Note: the PDK is modified. The flow below ran on ASAP7 with modified .lib files, in which the cells' delays, pin capacitances and power were randomly rescaled. The results are therefore not those of the original ASAP7. The other PDK files (.lef, .gds, wire RC) are unchanged.

File: src/rtl/xor_parity_accumulator.sv
// Accumulates the bitwise XOR, parity and saturating word count of valid/ready framed input.
// Define XOR_PARITY_OVERLAP_EN to accept the next frame's first word on the result handoff edge.
module xor_parity_accumulator #(
  parameter int W     = 8,
  parameter int LEN_W = 8
) (
  input  logic             clock,
  input  logic             reset_,
  input  logic             in_valid,
  output logic             in_ready,
  input  logic [W-1:0]     x,
  input  logic             in_last,
  output logic             out_valid,
  input  logic             out_ready,
  output logic [W-1:0]     z,
  output logic             p,
  output logic [LEN_W-1:0] count,
  output logic             sat
);

  typedef enum logic [1:0] {IDLE, ACC, DONE} state_t;

  localparam logic [LEN_W-1:0] CNT_MAX = '1;

  state_t             state_reg, state_next;
  logic [W-1:0]       acc_reg, acc_next;
  logic [LEN_W-1:0]   cnt_reg, cnt_next;
  logic               sat_acc_reg, sat_acc_next;
  logic [W-1:0]       z_reg, z_next;
  logic               p_reg, p_next;
  logic [LEN_W-1:0]   cnt_out_reg, cnt_out_next;
  logic               sat_out_reg, sat_out_next;

  logic               accept;
  logic               first_word;
  logic [W-1:0]       acc_word;
  logic [LEN_W-1:0]   cnt_word;
  logic               sat_word;

  always_comb begin
`ifdef XOR_PARITY_OVERLAP_EN
    in_ready = (state_reg != DONE) || out_ready;
`else
    in_ready = (state_reg != DONE);
`endif
    accept     = in_valid && in_ready;
    // Any word arriving outside an open frame starts a fresh one (DONE only with overlap).
    first_word = (state_reg != ACC);
    acc_word   = first_word ? x : (acc_reg ^ x);
    if (first_word)
      cnt_word = LEN_W'(1);
    else if (cnt_reg == CNT_MAX)
      cnt_word = CNT_MAX;
    else
      cnt_word = cnt_reg + LEN_W'(1);
    sat_word   = !first_word && (sat_acc_reg || (cnt_reg == CNT_MAX));
  end

  always_comb begin
    state_next   = state_reg;
    acc_next     = acc_reg;
    cnt_next     = cnt_reg;
    sat_acc_next = sat_acc_reg;
    z_next       = z_reg;
    p_next       = p_reg;
    cnt_out_next = cnt_out_reg;
    sat_out_next = sat_out_reg;

    if ((state_reg == DONE) && out_ready) begin
      state_next   = IDLE;
      acc_next     = '0;
      cnt_next     = '0;
      sat_acc_next = 1'b0;
    end

    // An accept in DONE can only coincide with the handoff, so it overrides the clear above.
    if (accept) begin
      acc_next     = acc_word;
      cnt_next     = cnt_word;
      sat_acc_next = sat_word;
      state_next   = in_last ? DONE : ACC;
      if (in_last) begin
        z_next       = acc_word;
        p_next       = ^acc_word;
        cnt_out_next = cnt_word;
        sat_out_next = sat_word;
      end
    end
  end

  always_ff @(posedge clock or negedge reset_) begin
    if (!reset_) begin
      state_reg   <= IDLE;
      acc_reg     <= '0;
      cnt_reg     <= '0;
      sat_acc_reg <= 1'b0;
      z_reg       <= '0;
      p_reg       <= 1'b0;
      cnt_out_reg <= '0;
      sat_out_reg <= 1'b0;
    end else begin
      state_reg   <= state_next;
      acc_reg     <= acc_next;
      cnt_reg     <= cnt_next;
      sat_acc_reg <= sat_acc_next;
      z_reg       <= z_next;
      p_reg       <= p_next;
      cnt_out_reg <= cnt_out_next;
      sat_out_reg <= sat_out_next;
    end
  end

  assign out_valid = (state_reg == DONE);
  assign z         = z_reg;
  assign p         = p_reg;
  assign count     = cnt_out_reg;
  assign sat       = sat_out_reg;

endmodule

File: config.mk
export PLATFORM = asap7
export DESIGN_NAME = xor_parity_accumulator
export DESIGN_NICKNAME = d
export VERILOG_FILES = /design/src/rtl/xor_parity_accumulator.sv
export SDC_FILE = /design/constraint.sdc
export NUM_CORES = 1
export LEC_CHECK = 0
export BUFFER_PORTS_ARGS = -buffer_cell BUFx2_ASAP7_75t_R
export CELL_PAD_IN_SITES_DETAIL_PLACEMENT = 0
export CELL_PAD_IN_SITES_GLOBAL_PLACEMENT = 1
export CORE_ASPECT_RATIO = 1.4
export CORE_MARGIN = 1
export CORE_UTILIZATION = 50
export CORNER = WC
export DETAILED_ROUTE_END_ITERATION = 8
export HOLD_SLACK_MARGIN = 6.0
export PLACE_DENSITY = 0.83
export RECOVER_POWER = 50
export SLEW_MARGIN = 20
export SYNTH_ARGS = -nofsm -noshare
export SYNTH_HDL_FRONTEND = slang
export SYNTH_SLANG_ARGS = --single-unit
export WC_NLDM_LIB_FILES = /design/modified/asap7sc7p5t_AO_RVT_SS_nldm_211120.lib /design/modified/asap7sc7p5t_INVBUF_RVT_SS_nldm_220122.lib /design/modified/asap7sc7p5t_OA_RVT_SS_nldm_211120.lib /design/modified/asap7sc7p5t_SIMPLE_RVT_SS_nldm_211120.lib /design/modified/asap7sc7p5t_SEQ_RVT_SS_nldm_220123.lib
File: constraint.sdc
# times in ps, capacitances in fF
create_clock -name clock -period 830 [get_ports clock]
set_clock_uncertainty 10 [all_clocks]
set_input_delay 166 -clock clock [delete_from_list [all_inputs] [get_ports clock]]
set_output_delay 166 -clock clock [all_outputs]
set_load 10 [all_outputs]
File: asap7_excerpts/config.mk
# From asap7/config.mk (excerpt)
# The design's config.mk overrides what is set with ?=.
export DONT_USE_CELLS          = *x1p*_ASAP7* *xp*_ASAP7*
export DONT_USE_CELLS          += SDF* ICG*
export PLACE_DENSITY ?= 0.60
export MIN_ROUTING_LAYER       ?= M2
export MIN_CLK_ROUTING_LAYER   ?= M4
export MAX_ROUTING_LAYER       ?= M7
File: asap7_excerpts/tech.lef
# From asap7/lef/asap7_tech_1x_201209.lef (excerpt)
LAYER M2
  TYPE ROUTING ;
  DIRECTION HORIZONTAL ;
  WIDTH 0.018 ;
  PITCH 0.045 0.036 ;
END M2
LAYER M3
  TYPE ROUTING ;
  DIRECTION VERTICAL ;
  PITCH 0.036 ;
  WIDTH 0.018 ;
END M3
LAYER M4
  TYPE ROUTING ;
  DIRECTION HORIZONTAL ;
  PITCH 0.048 ;
  WIDTH 0.024 ;
END M4
LAYER M5
  TYPE ROUTING ;
  DIRECTION VERTICAL ;
  PITCH 0.048 ;
  WIDTH 0.024 ;
END M5
LAYER M6
  TYPE ROUTING ;
  DIRECTION HORIZONTAL ;
  PITCH 0.064 ;
  WIDTH 0.032 ;
END M6
LAYER M7
  TYPE ROUTING ;
  DIRECTION VERTICAL ;
  PITCH 0.064 ;
  WIDTH 0.032 ;
  TYPE ROUTING ;
  DIRECTION VERTICAL ;
END M7
# From asap7/lef/asap7sc7p5t_28_R_1x_220121a.lef (excerpt)
SITE asap7sc7p5t
  CLASS CORE ;
  SIZE 0.054 BY 0.270 ;
END asap7sc7p5t
File: asap7_excerpts/setRC.tcl
# From asap7/setRC.tcl (excerpt)
# kohm/um and fF/um, for estimates until the routed wires are extracted.
set_layer_rc -layer M2 -resistance 4.62311E-02 -capacitance 1.84542E-01
set_layer_rc -layer M3 -resistance 3.63251E-02 -capacitance 1.53955E-01
set_layer_rc -layer M4 -resistance 2.03083E-02 -capacitance 1.89434E-01
set_layer_rc -layer M5 -resistance 1.93005E-02 -capacitance 1.71593E-01
set_layer_rc -layer M6 -resistance 1.18619E-02 -capacitance 1.76146E-01
set_layer_rc -layer M7 -resistance 1.25311E-02 -capacitance 1.47030E-01
set_wire_rc -signal -resistance 3.23151E-02 -capacitance 1.73323E-01
set_wire_rc -clock -resistance 5.13971E-02 -capacitance 1.44549E-01
File: asap7_excerpts/modified/cells.lib
/* modified .lib: these are not the original PDK's values */
/* Excerpt of the modified library that the flow read. Cells: for some kinds of gate, the type with
   the most instances after synthesis. Some cells of the worst setup path after layout are included.
   Some of that path's arcs have their delay table, with only the index points near the path's slews
   and loads. Further tables are examples, with their first few index points only. Units and nominal
   conditions, the same in each file, are given once. Other cells, attributes and tables are
   omitted. */
/* /design/modified/asap7sc7p5t_AO_RVT_SS_nldm_211120.lib (modified) */
library (asap7sc7p5t_AO_RVT_SS_nldm_211120) {
  delay_model : table_lookup;
  capacitive_load_unit (1,ff);
  leakage_power_unit : "1pW";
  time_unit : "1ps";
  voltage_unit : "1V";
  input_threshold_pct_fall : 50;
  input_threshold_pct_rise : 50;
  nom_voltage : 0.63;
  output_threshold_pct_fall : 50;
  output_threshold_pct_rise : 50;
  slew_lower_threshold_pct_fall : 10;
  slew_lower_threshold_pct_rise : 10;
  slew_upper_threshold_pct_fall : 90;
  slew_upper_threshold_pct_rise : 90;
  lu_table_template (delay_template_7x7_x1) {
    variable_1 : input_net_transition;
    variable_2 : total_output_net_capacitance;
  }
  cell (AOI21x1_ASAP7_75t_R) {
    area : 0.11664;
    leakage_power () {
      value : 2062;
    }
    pin (Y) {
      direction : output;
      function : "(!A1 * !B) + (!A2 * !B)";
      max_capacitance : 23.04;
      timing () {
        related_pin : "A1";
        timing_sense : negative_unate;
        timing_type : combinational;
        cell_rise (delay_template_7x7_x1) {
          index_1 ("5, 10");
          index_2 ("0.36, 0.72");
          values ( \
            "8.06982, 9.71681", \
            "8.86638, 10.5254" \
          );
        }
      }
    }
    pin (A1) {
      direction : input;
      capacitance : 1.3074;
      rise_capacitance : 1.29643;
      fall_capacitance : 1.3074;
    }
    pin (A2) {
      direction : input;
      capacitance : 1.1244;
      rise_capacitance : 1.1244;
      fall_capacitance : 1.12154;
    }
    pin (B) {
      direction : input;
      capacitance : 1.35426;
      rise_capacitance : 1.35426;
      fall_capacitance : 1.35158;
    }
  }
}
/* /design/modified/asap7sc7p5t_INVBUF_RVT_SS_nldm_220122.lib (modified) */
library (asap7sc7p5t_INVBUF_RVT_SS_nldm_211120) {
  lu_table_template (delay_template_7x7_x1) {
    variable_1 : input_net_transition;
    variable_2 : total_output_net_capacitance;
  }
  cell (BUFx2_ASAP7_75t_R) {
    area : 0.0729;
    leakage_power () {
      value : 2263.08;
    }
    pin (Y) {
      direction : output;
      function : "A";
      max_capacitance : 92.16;
      timing () {
        related_pin : "A";
        timing_sense : positive_unate;
        timing_type : combinational;
        cell_fall (delay_template_7x7_x1) {
          index_1 ("20, 40, 80");
          index_2 ("2.88, 5.76, 11.52");
          values ( \
            "30.8377, 37.3159, 49.2075", \
            "36.6093, 43.0617, 54.83", \
            "45.9618, 52.6625, 64.6188" \
          );
        }
      }
    }
    pin (A) {
      direction : input;
      capacitance : 0.592605;
      rise_capacitance : 0.592605;
      fall_capacitance : 0.592459;
    }
  }
  cell (INVx1_ASAP7_75t_R) {
    area : 0.04374;
    leakage_power () {
      value : 1074.88;
    }
    pin (Y) {
      direction : output;
      function : "!A";
      max_capacitance : 46.08;
      timing () {
        related_pin : "A";
        timing_sense : negative_unate;
        timing_type : combinational;
        cell_fall (delay_template_7x7_x1) {
          index_1 ("20, 40, 80");
          index_2 ("0.72, 1.44, 2.88");
          values ( \
            "16.1188, 20.8885, 29.353", \
            "21.7351, 28.4755, 38.6283", \
            "29.3118, 39.0284, 53.2736" \
          );
        }
      }
    }
    pin (A) {
      direction : input;
      capacitance : 0.509314;
      rise_capacitance : 0.509314;
      fall_capacitance : 0.508739;
    }
  }
}
/* /design/modified/asap7sc7p5t_OA_RVT_SS_nldm_211120.lib (modified) */
library (asap7sc7p5t_OA_RVT_SS_nldm_211120) {
  lu_table_template (delay_template_7x7_x1) {
    variable_1 : input_net_transition;
    variable_2 : total_output_net_capacitance;
  }
  power_lut_template (power_template_7x7_x1) {
    variable_1 : input_transition_time;
    variable_2 : total_output_net_capacitance;
  }
  cell (OA21x2_ASAP7_75t_R) {
    area : 0.10206;
    leakage_power () {
      value : 3419.08;
    }
    pin (Y) {
      direction : output;
      function : "(A1 * B) + (A2 * B)";
      max_capacitance : 92.16;
      timing () {
        related_pin : "A1";
        timing_sense : positive_unate;
        timing_type : combinational;
        cell_rise (delay_template_7x7_x1) {
          index_1 ("5, 10, 20");
          index_2 ("1.44, 2.88");
          values ( \
            "34.4249, 41.0394", \
            "36.1704, 42.794", \
            "40.106, 46.698" \
          );
        }
      }
      internal_power () {
        related_pin : "B";
        when : "(!A1 * A2)";
        rise_power (power_template_7x7_x1) {
          index_1 ("5, 10, 20");
          index_2 ("1.44, 2.88");
          values ( \
            "0.163808, 0.171004", \
            "0.161516, 0.168459", \
            "0.157645, 0.163932" \
          );
        }
      }
    }
    pin (A1) {
      direction : input;
      capacitance : 0.641256;
      rise_capacitance : 0.635414;
      fall_capacitance : 0.641256;
    }
    pin (A2) {
      direction : input;
      capacitance : 0.678655;
      rise_capacitance : 0.678655;
      fall_capacitance : 0.677681;
    }
    pin (B) {
      direction : input;
      capacitance : 0.66451;
      rise_capacitance : 0.66451;
      fall_capacitance : 0.656934;
    }
  }
}
/* /design/modified/asap7sc7p5t_SIMPLE_RVT_SS_nldm_211120.lib (modified) */
library (asap7sc7p5t_SIMPLE_RVT_SS_nldm_211120) {
  lu_table_template (delay_template_7x7_x1) {
    variable_1 : input_net_transition;
    variable_2 : total_output_net_capacitance;
  }
  power_lut_template (power_template_7x7_x1) {
    variable_1 : input_transition_time;
    variable_2 : total_output_net_capacitance;
  }
  cell (AND2x2_ASAP7_75t_R) {
    area : 0.08748;
    pin (Y) {
      direction : output;
      function : "(A * B)";
      max_capacitance : 92.16;
      timing () {
        related_pin : "A";
        timing_sense : positive_unate;
        timing_type : combinational;
        cell_rise (delay_template_7x7_x1) {
          index_1 ("40, 80");
          index_2 ("2.88, 5.76");
          values ( \
            "32.5589, 40.1608", \
            "38.472, 46.2115" \
          );
        }
      }
    }
    pin (A) {
      direction : input;
      capacitance : 0.55937;
      rise_capacitance : 0.55937;
      fall_capacitance : 0.546442;
    }
    pin (B) {
      direction : input;
      capacitance : 0.612985;
      rise_capacitance : 0.61236;
      fall_capacitance : 0.612985;
    }
  }
  cell (AND3x1_ASAP7_75t_R) {
    area : 0.08748;
    leakage_power () {
      value : 1779.2;
    }
    pin (Y) {
      direction : output;
      function : "(A * B * C)";
      max_capacitance : 46.08;
    }
    pin (A) {
      direction : input;
      capacitance : 0.685835;
      rise_capacitance : 0.683808;
      fall_capacitance : 0.685835;
    }
    pin (B) {
      direction : input;
      capacitance : 0.638916;
      rise_capacitance : 0.638916;
      fall_capacitance : 0.62748;
    }
    pin (C) {
      direction : input;
      capacitance : 0.637929;
      rise_capacitance : 0.637929;
      fall_capacitance : 0.624282;
    }
  }
  cell (NAND2x1_ASAP7_75t_R) {
    area : 0.08748;
    leakage_power () {
      value : 1091.29;
    }
    pin (Y) {
      direction : output;
      function : "(!A) + (!B)";
      max_capacitance : 46.08;
      timing () {
        related_pin : "A";
        timing_sense : negative_unate;
        timing_type : combinational;
        cell_rise (delay_template_7x7_x1) {
          index_1 ("5, 10, 20");
          index_2 ("0.72, 1.44, 2.88");
          values ( \
            "14.7943, 19.4853, 28.6698", \
            "16.4193, 21.1507, 30.3732", \
            "19.9158, 24.6184, 33.8413" \
          );
        }
      }
    }
    pin (A) {
      direction : input;
      capacitance : 0.952646;
      rise_capacitance : 0.952646;
      fall_capacitance : 0.919193;
    }
    pin (B) {
      direction : input;
      capacitance : 0.952177;
      rise_capacitance : 0.952083;
      fall_capacitance : 0.952177;
    }
  }
  cell (NOR2x1_ASAP7_75t_R) {
    area : 0.08748;
    leakage_power () {
      value : 1812.39;
    }
    pin (Y) {
      direction : output;
      function : "(!A * !B)";
      max_capacitance : 46.08;
      timing () {
        related_pin : "A";
        timing_sense : negative_unate;
        timing_type : combinational;
        cell_rise (delay_template_7x7_x1) {
          index_1 ("5, 10, 20");
          index_2 ("0.72, 1.44");
          values ( \
            "8.64571, 11.5288", \
            "9.65762, 12.5621", \
            "11.4094, 14.3355" \
          );
        }
      }
    }
    pin (A) {
      direction : input;
      capacitance : 1.09064;
      rise_capacitance : 1.05919;
      fall_capacitance : 1.09064;
    }
    pin (B) {
      direction : input;
      capacitance : 1.10856;
      rise_capacitance : 1.10856;
      fall_capacitance : 1.10656;
    }
  }
  cell (OR3x1_ASAP7_75t_R) {
    area : 0.08748;
    leakage_power () {
      value : 2379.45;
    }
    pin (Y) {
      direction : output;
      function : "(A) + (B) + (C)";
      max_capacitance : 46.08;
      timing () {
        related_pin : "A";
        timing_sense : positive_unate;
        timing_type : combinational;
        cell_rise (delay_template_7x7_x1) {
          index_1 ("5, 10, 20");
          index_2 ("0.72, 1.44, 2.88");
          values ( \
            "16.1707, 20.2673, 28.1172", \
            "17.6366, 21.7534, 29.6403", \
            "20.5602, 24.6551, 32.4524" \
          );
        }
      }
    }
    pin (A) {
      direction : input;
      capacitance : 0.494261;
      rise_capacitance : 0.494261;
      fall_capacitance : 0.493595;
    }
    pin (B) {
      direction : input;
      capacitance : 0.459813;
      rise_capacitance : 0.453878;
      fall_capacitance : 0.459813;
    }
    pin (C) {
      direction : input;
      capacitance : 0.460282;
      rise_capacitance : 0.452241;
      fall_capacitance : 0.460282;
    }
  }
  cell (TIEHIx1_ASAP7_75t_R) {
    area : 0.04374;
    leakage_power () {
      value : 1.37679;
    }
    pin (H) {
      direction : output;
      function : "1";
    }
  }
  cell (XNOR2x2_ASAP7_75t_R) {
    area : 0.16038;
    leakage_power () {
      value : 4755.94;
    }
    pin (Y) {
      direction : output;
      function : "(A * B) + (!A * !B)";
      max_capacitance : 92.16;
      timing () {
        related_pin : "A";
        timing_sense : positive_unate;
        timing_type : combinational;
        when : "B";
        cell_rise (delay_template_7x7_x1) {
          index_1 ("5, 10, 20");
          index_2 ("1.44, 2.88, 5.76");
          values ( \
            "24.1694, 28.6299, 36.3368", \
            "25.1725, 29.6345, 37.3422", \
            "27.1494, 31.6033, 39.3133" \
          );
        }
      }
      internal_power () {
        related_pin : "B";
        when : "!A";
        rise_power (power_template_7x7_x1) {
          index_1 ("5, 10, 20");
          index_2 ("1.44, 2.88, 5.76");
          values ( \
            "0.470632, 0.477347, 0.483847", \
            "0.466326, 0.472899, 0.479424", \
            "0.462077, 0.468689, 0.475246" \
          );
        }
      }
    }
    pin (A) {
      direction : input;
      capacitance : 0.84806;
      rise_capacitance : 0.847294;
      fall_capacitance : 0.84806;
    }
    pin (B) {
      direction : input;
      capacitance : 0.807264;
      rise_capacitance : 0.807264;
      fall_capacitance : 0.727229;
    }
  }
}
/* /design/modified/asap7sc7p5t_SEQ_RVT_SS_nldm_220123.lib (modified) */
library (asap7sc7p5t_SEQ_RVT_SS_nldm_220123) {
  lu_table_template (delay_template_7x7) {
    variable_1 : input_net_transition;
    variable_2 : total_output_net_capacitance;
  }
  power_lut_template (passive_power_template_7x1) {
    variable_1 : input_transition_time;
  }
  cell (DFFASRHQNx1_ASAP7_75t_R) {
    area : 0.37908;
    leakage_power () {
      value : 5205.71;
    }
    pin (QN) {
      direction : output;
      function : "IQN";
      max_capacitance : 46.08;
      timing () {
        related_pin : "CLK";
        timing_sense : non_unate;
        timing_type : rising_edge;
        cell_fall (delay_template_7x7) {
          index_1 ("10, 20, 40, 80");
          index_2 ("1.44, 2.88");
          values ( \
            "99.7912, 115.268", \
            "103.8, 119.282", \
            "111.326, 126.818", \
            "123.373, 138.866" \
          );
        }
      }
    }
    pin (CLK) {
      direction : input;
      capacitance : 0.47304;
      rise_capacitance : 0.47304;
      fall_capacitance : 0.472402;
      internal_power () {
        when : "(!D * !RESETN * !SETN * !QN)";
        rise_power (passive_power_template_7x1) {
          index_1 ("5, 10, 20");
          values ( \
            "0.193164, 0.191733, 0.189467" \
          );
        }
      }
    }
    pin (D) {
      direction : input;
      capacitance : 0.575314;
      rise_capacitance : 0.575314;
      fall_capacitance : 0.568645;
    }
    pin (RESETN) {
      direction : input;
      capacitance : 0.767387;
      rise_capacitance : 0.767387;
      fall_capacitance : 0.764162;
    }
    pin (SETN) {
      direction : input;
      capacitance : 1.11879;
      rise_capacitance : 1.11879;
      fall_capacitance : 1.11823;
    }
    ff (IQN,IQNN) {
      clear : "!SETN";
      clocked_on : "CLK";
      next_state : "!D";
      preset : "!RESETN";
    }
  }
}
# results with the modified .lib
Word level (Yosys, flattened, before mapping)
Index checks and enable logic that the tools add are counted.
{"block": "word_totals", "ff_bits": 37, "latch_bits": 0, "mem_bits_rw": 0, "rom_bits": 0, "inputBits": 13, "output_inout_bits": 20, "elab_cells": 33, "memories": 0}
{"block": "op_classes", "addsub": 1, "n_mul": 0, "div_mod_pow": 0, "magnitude_cmp": 0, "eq_ne": 4, "n_shift": 0, "muxes": 11, "n_bitwise": 1, "reduce_logical": 8}
{"cell": "$mux W8", "count": 6}
{"cell": "$add A8 B1 Y8 const B", "count": 1}
{"cell": "$eq A8 B8 Y1 const B", "count": 1}
{"cell": "$reduce_xor A8 Y1", "count": 1}
{"cell": "$xor A8 B8 Y8", "count": 1}
{"cell": "$mux W2", "count": 3}
{"cell": "$logic_and A1 B1 Y1", "count": 3}
{"cell": "$eq A2 B2 Y1 const B", "count": 1}
{"cell": "$mux W1", "count": 2}
{"cell": "$ne A2 B1 Y1 const B", "count": 1}
{"cell": "$ne A2 B2 Y1 const B", "count": 1}
{"cell": "$reduce_and A2 Y1", "count": 1}
{"cell": "$reduce_bool A2 Y1", "count": 1}
{"cell": "$logic_not A1 Y1", "count": 1}
{"cell": "$logic_or A1 B1 Y1", "count": 1}

Logic depth before layout (Yosys ltp)
{"block": "depth", "word_depth": 4, "ltp_mapped": 7, "depth_no_buf": 5}

Worst setup path after synthesis
OpenSTA, ideal clock, no wires.
{"block": "synth_timing", "path_type": "register to register", "start": "reg state_reg[1]", "end": "reg acc_reg[0]", "setup_time_ps": 47.8, "arrival_ps": 430.5, "required_time_ps": 772.2, "slack_ps": 341.7, "path_stages_with_launch": 6, "path_buffers": 0, "period_less_slack_ps": 488.3, "cell_sequence": "DFFASRHQNx1 -> INVx1 -> AND2x2 -> INVx1 -> NAND2x2 -> OAI22x1"}
{"block": "synth_via", "elab_chain_cells": 3, "word_cells_on_any_way": 8, "classes_between": "3 x eq/ne; 2 x mux; 3 x reduce/logical"}
{"item": "start: declaration", "line_no": "25", "rtl": "state_t state_reg, state_next;"}
{"item": "start signal: assignment", "line_no": "102", "rtl": "state_reg <= state_next;"}
{"item": "$eq A2 B2 Y1"}
{"item": "via out_valid", "line_no": "13", "rtl": "output logic out_valid,"}
{"item": "$logic_and A1 B1 Y1", "line_no": "69", "rtl": "if ((state_reg == DONE) && out_ready) begin"}
{"item": "$reduce_bool A2 Y1 (no line)"}
{"item": "end signal: assignment", "line_no": "103", "rtl": "acc_reg <= acc_next;"}
{"item": "end: declaration", "line_no": "26", "rtl": "logic [W-1:0] acc_reg, acc_next;"}
The timed path passes the listed nets, and every way through them passes these cells.
A chain may end at the register's enable or synchronous reset.

Final worst setup path
{"block": "layout_timing", "start": "reg state_reg[1]", "end": "out in_ready"}
{"block": "layout_via", "elab_chain_cells": 1}
{"item": "$ne A2 B2 Y1", "line_no": "44", "rtl": "in_ready = (state_reg != DONE);"}
{"item": "end: declaration", "line_no": "10", "rtl": "output logic in_ready,"}
Every way passes these cells.

Use of the excerpt's cells after synthesis
{"lib_cell": "DFFASRHQNx1", "count": 37, "total_area_um2": 14.026}
{"lib_cell": "INVx1", "count": 27, "total_area_um2": 1.181}
{"lib_cell": "OA21x2", "count": 20, "total_area_um2": 2.041}
{"lib_cell": "AOI21x1", "count": 14, "total_area_um2": 1.633}
{"lib_cell": "XNOR2x2", "count": 12, "total_area_um2": 1.925}
{"lib_cell": "AND3x1", "count": 11, "total_area_um2": 0.962}
{"lib_cell": "OR3x1", "count": 9, "total_area_um2": 0.787}
{"lib_cell": "NAND2x1", "count": 7, "total_area_um2": 0.612}
{"lib_cell": "AND2x2", "count": 6, "total_area_um2": 0.525}
{"lib_cell": "BUFx2", "count": 5, "total_area_um2": 0.364}
{"lib_cell": "NOR2x1", "count": 4, "total_area_um2": 0.350}
{"lib_cell": "TIEHIx1", "count": 1, "total_area_um2": 0.044}
{"lib_cell": "other types (15)", "count": 56, "total_area_um2": 6.969}
{"lib_cell": "total", "count": 209, "total_area_um2": 31.420}

Worst setup path after layout, arc by arc
Loads are pin plus wire capacitance. Wire resistance can move a delay away from a plain table lookup.
{"block": "layout_path_start", "path_type": "register to output", "launch_clock_arrival_ps": 62.4}
{"lib_cell": "DFFASRHQNx1", "pins": "CLK to QN", "edges": "rise to fall", "wire_delay_in_ps": 0.0, "in_slew_ps": 39.1, "output_load_fF": 2.80, "cell_delay_ps": 125.6}
{"lib_cell": "INVx1", "pins": "A to Y", "edges": "fall to rise", "wire_delay_in_ps": 0.2, "in_slew_ps": 64.8, "output_load_fF": 1.46, "cell_delay_ps": 39.6}
{"lib_cell": "AND2x2", "pins": "A to Y", "edges": "rise to rise", "wire_delay_in_ps": 0.1, "in_slew_ps": 46.8, "output_load_fF": 3.23, "cell_delay_ps": 34.4}
{"lib_cell": "INVx1", "pins": "A to Y", "edges": "rise to fall", "wire_delay_in_ps": 0.2, "in_slew_ps": 24.0, "output_load_fF": 2.66, "cell_delay_ps": 29.8}
{"lib_cell": "BUFx2", "pins": "A to Y", "edges": "fall to fall", "wire_delay_in_ps": 0.1, "in_slew_ps": 39.0, "output_load_fF": 10.15, "cell_delay_ps": 51.2}
{"block": "layout_path_end", "arrival_ps": 344.4, "required_time_ps": 654.0, "slack_ps": 309.6}

# results with the modified .lib
==> impl_metrics.env <==
export IMPL_drt_iter0_drc=30
export IMPL_antennaDiodeCount=0
export IMPL_internal_power_w=0.0000758
export IMPL_drive_above_1_share=0.301
export IMPL_critPathKind="register to output pin"
export IMPL_post_cts_setup_buffer_count=0
export IMPL_vdd_ir_drop_worst_mv=0.875
export IMPL_vias=2140
export IMPL_mostFrequentLayoutCell="BUFx2"
export IMPL_rr_endpoint="count[0]"
export IMPL_cts_htree_levels=2
export IMPL_endpoint_kind="output pin"
export IMPL_p_clk_frac=0.165
export IMPL_power_frac_seq=0.337
export IMPL_ant_nets=0
export IMPL_hold_viol=0
export IMPL_cts_buffers=5
export IMPL_avgSynthCellArea_sq_um=0.150
export IMPL_drc=0
export IMPL_cp_slowest_cell="DFFASRHQNx1"
export IMPL_syn_area_sq_um=31.4
export IMPL_wl_m3_um=319
export IMPL_place_area_sq_um=36.5
export IMPL_firstDrtPassIters=2
export IMPL_period_minus_slack_ps=520
export IMPL_cts_hold_buf=0
export IMPL_synth_distinct_cells=27
export IMPL_cp_common_cell="INVx1"
export IMPL_rsz0062_at_grt="false"
export IMPL_initial_core_util=0.515
export IMPL_clock_latency_ps=63
export IMPL_syn_inst=209
export IMPL_relSlewSlack=0.297
export IMPL_p_sw_frac=0.452
export IMPL_die_area_sq_um=99.0
export IMPL_die_x_um=8.70
export IMPL_grt_pass1_vias=2098
export IMPL_critical_path_required_ps=654
export IMPL_cap_violations=0
export IMPL_slowest_delay_ps=126
export IMPL_finalMaxSlewViolations=0
export IMPL_setup_tns_ps=0
export IMPL_num_nets_final=289
export IMPL_hold_depth=1
export IMPL_yosysSeqAreaShare=0.446
export IMPL_wirelength_m2_um=199
export IMPL_hold_end="z[7]"
export IMPL_status="finished clean"
export IMPL_synth_seq_cells=37
export IMPL_port_buffers=32
export IMPL_clock_sinks=37
export IMPL_gr_usage_all_layers=0.0761
export IMPL_core_area_sq_um=61.0
export IMPL_hp_class="register to register"
export IMPL_comb_power_share=0.498
export IMPL_setup_viol=0
export IMPL_cts_tree="built"
export IMPL_power_w=0.000139
export IMPL_path_cells="INVx1 > AND2x2 > INVx1 > BUFx2"
export IMPL_ctsLongestPathBuffers=2
export IMPL_cp_arrival_ps=344
export IMPL_tightest_slew_ps=225
export IMPL_ys_warn_count=1
export IMPL_reg2reg_slack_ps=333
export IMPL_fin_area_sq_um=37.1
export IMPL_hpwl_um=423
export IMPL_reg2reg_depth=5
export IMPL_fin_crit_sh=0.627
export IMPL_wl_um=582
export IMPL_layout_common_cells="BUFx2, DFFASRHQNx1, TIEHIx1"
export IMPL_grt_max_degree=38
export IMPL_rows=34
export IMPL_io_pins=33
export IMPL_grt_overflow=0
export IMPL_min_from="z[7]"
export IMPL_wl_per_cell_um=1.69
export IMPL_grt_pass1_wl_um=958
export IMPL_cts_root_buf="BUFx2"
export IMPL_routabilityCongestion=0.539
export IMPL_cts_resized=0
export IMPL_critPathLaunchType="register"
export IMPL_timing_fmax_ghz=1.92
export IMPL_power_switching_w=0.0000630
export IMPL_total_leakage_power_nw=426
export IMPL_die_height_um=11.4
export IMPL_fin_util=0.608
export IMPL_power_density_nw_per_um2=3760
export IMPL_routed_via_density=6.22
export IMPL_clk_pin_slew_ps=43
export IMPL_critPathMaxFanout=4
export IMPL_synthToLayoutAreaGrowth_pct=18.0
export IMPL_timing_rr_start="cnt_reg[0]"
export IMPL_wl_m4_um=34
## metal layers
layer  part of all wire  track usage
M7                    0            0
M6                    0            0
M5                0.050       0.0305
M4                0.058       0.0157
M3                 0.55        0.171
M2                 0.34        0.151
## Yosys cell counts
cell type | number | area, sq um
DFFASRHQNx1 | 37 | 14.0
OAI22x1 | 13 | 1.90
OA211x2 | 2 | 0.233
AO32x1 | 1 | 0.117
AOI22x1 | 2 | 0.292
OA21x2 | 20 | 2.04
AOI211x1 | 2 | 0.350
OR4x1 | 3 | 0.306
AND3x1 | 11 | 0.962
AO21x1 | 11 | 0.962
XOR2x2 | 2 | 0.321
BUFx2 | 5 | 0.365
NOR3x1 | 2 | 0.321
BUFx3 | 2 | 0.175
OAI21x1 | 8 | 0.933
AOI21x1 | 14 | 1.63
TIEHIx1 | 1 | 0.0437
AO22x1 | 1 | 0.131
AND2x2 | 6 | 0.525
NAND2x2 | 1 | 0.146
BUFx6f | 3 | 0.437
INVx1 | 27 | 1.18
NOR2x1 | 4 | 0.350
NAND2x1 | 7 | 0.612
OR3x1 | 9 | 0.787
XNOR2x2 | 12 | 1.92
OR5x1 | 3 | 0.350
## critical path, delay by kind of cell, from the launching register on
family | cells | cell delay, ps
flip-flops | 1 | 126
buffers and inverters | 3 | 120
AND/OR/NAND/NOR | 1 | 34
## how the worst max path moves through the flow
stage | from | end | slack, ps | depth (start not counted)
final | state_reg[1] | in_ready | 310 | 4
after global routing | state_reg[1] | in_ready | 290 | 4
after CTS | state_reg[1] | in_ready | 307 | 4
after detailed placement | in_valid | p | 332 | 6
after global placement | in_valid | p | 338 | 6
after floorplan | state_reg[1] | acc_reg[0] | 342 | 5
## power groups by stage
stage | clock, W | sequential (W) | combinational [W]
CTS | 0.0000236 | 0.0000470 | 0.0000699
global route | 0.0000249 | 0.0000475 | 0.0000721
floorplan | 0 | 0.0000462 | 0.0000603
detailed placement | 0 | 0.0000479 | 0.0000696
global placement | 0 | 0.0000478 | 0.0000695
finish | 0.0000230 | 0.0000469 | 0.0000694
## metrics by stage
stage / instances / hold WS (ps) / setup slack, ps
5_1_grt: 344 / 75.8 / 290
3_5_place_dp: 337 / 75.3 / 332
2_1_floorplan: 245 / 72.2 / 342
3_3_place_gp: 337 / 74.8 / 338
4_1_cts: 344 / 73.3 / 307
6_report: 344 / 72.2 / 310
## cell families (layout without fill, tap and decap cells)
family | Yosys count | count (layout) | synth area share
and+or+nand+nor | 46 | 46 | 0.139
buffers and inverters | 37 | 68 | 0.0687
other | 1 | 37 | 0.00139
AOI/OAI and AO/OA | 74 | 74 | 0.273
DFF | 37 | 37 | 0.446
xor gates and xnor gates | 14 | 14 | 0.0715
## layout make-up
class                   instances  area, sq um
fillers                       361         23.9
multi-input cells             134         15.2
flip-flops and latches         37         14.0
repair buffers                 34         2.48
well taps                      68         1.98
tie cells                      37         1.62
inverters                      27         1.18
clock buffers                   6        0.539
clock inverters                 1       0.0437
(Power assumes the default switching activity.)
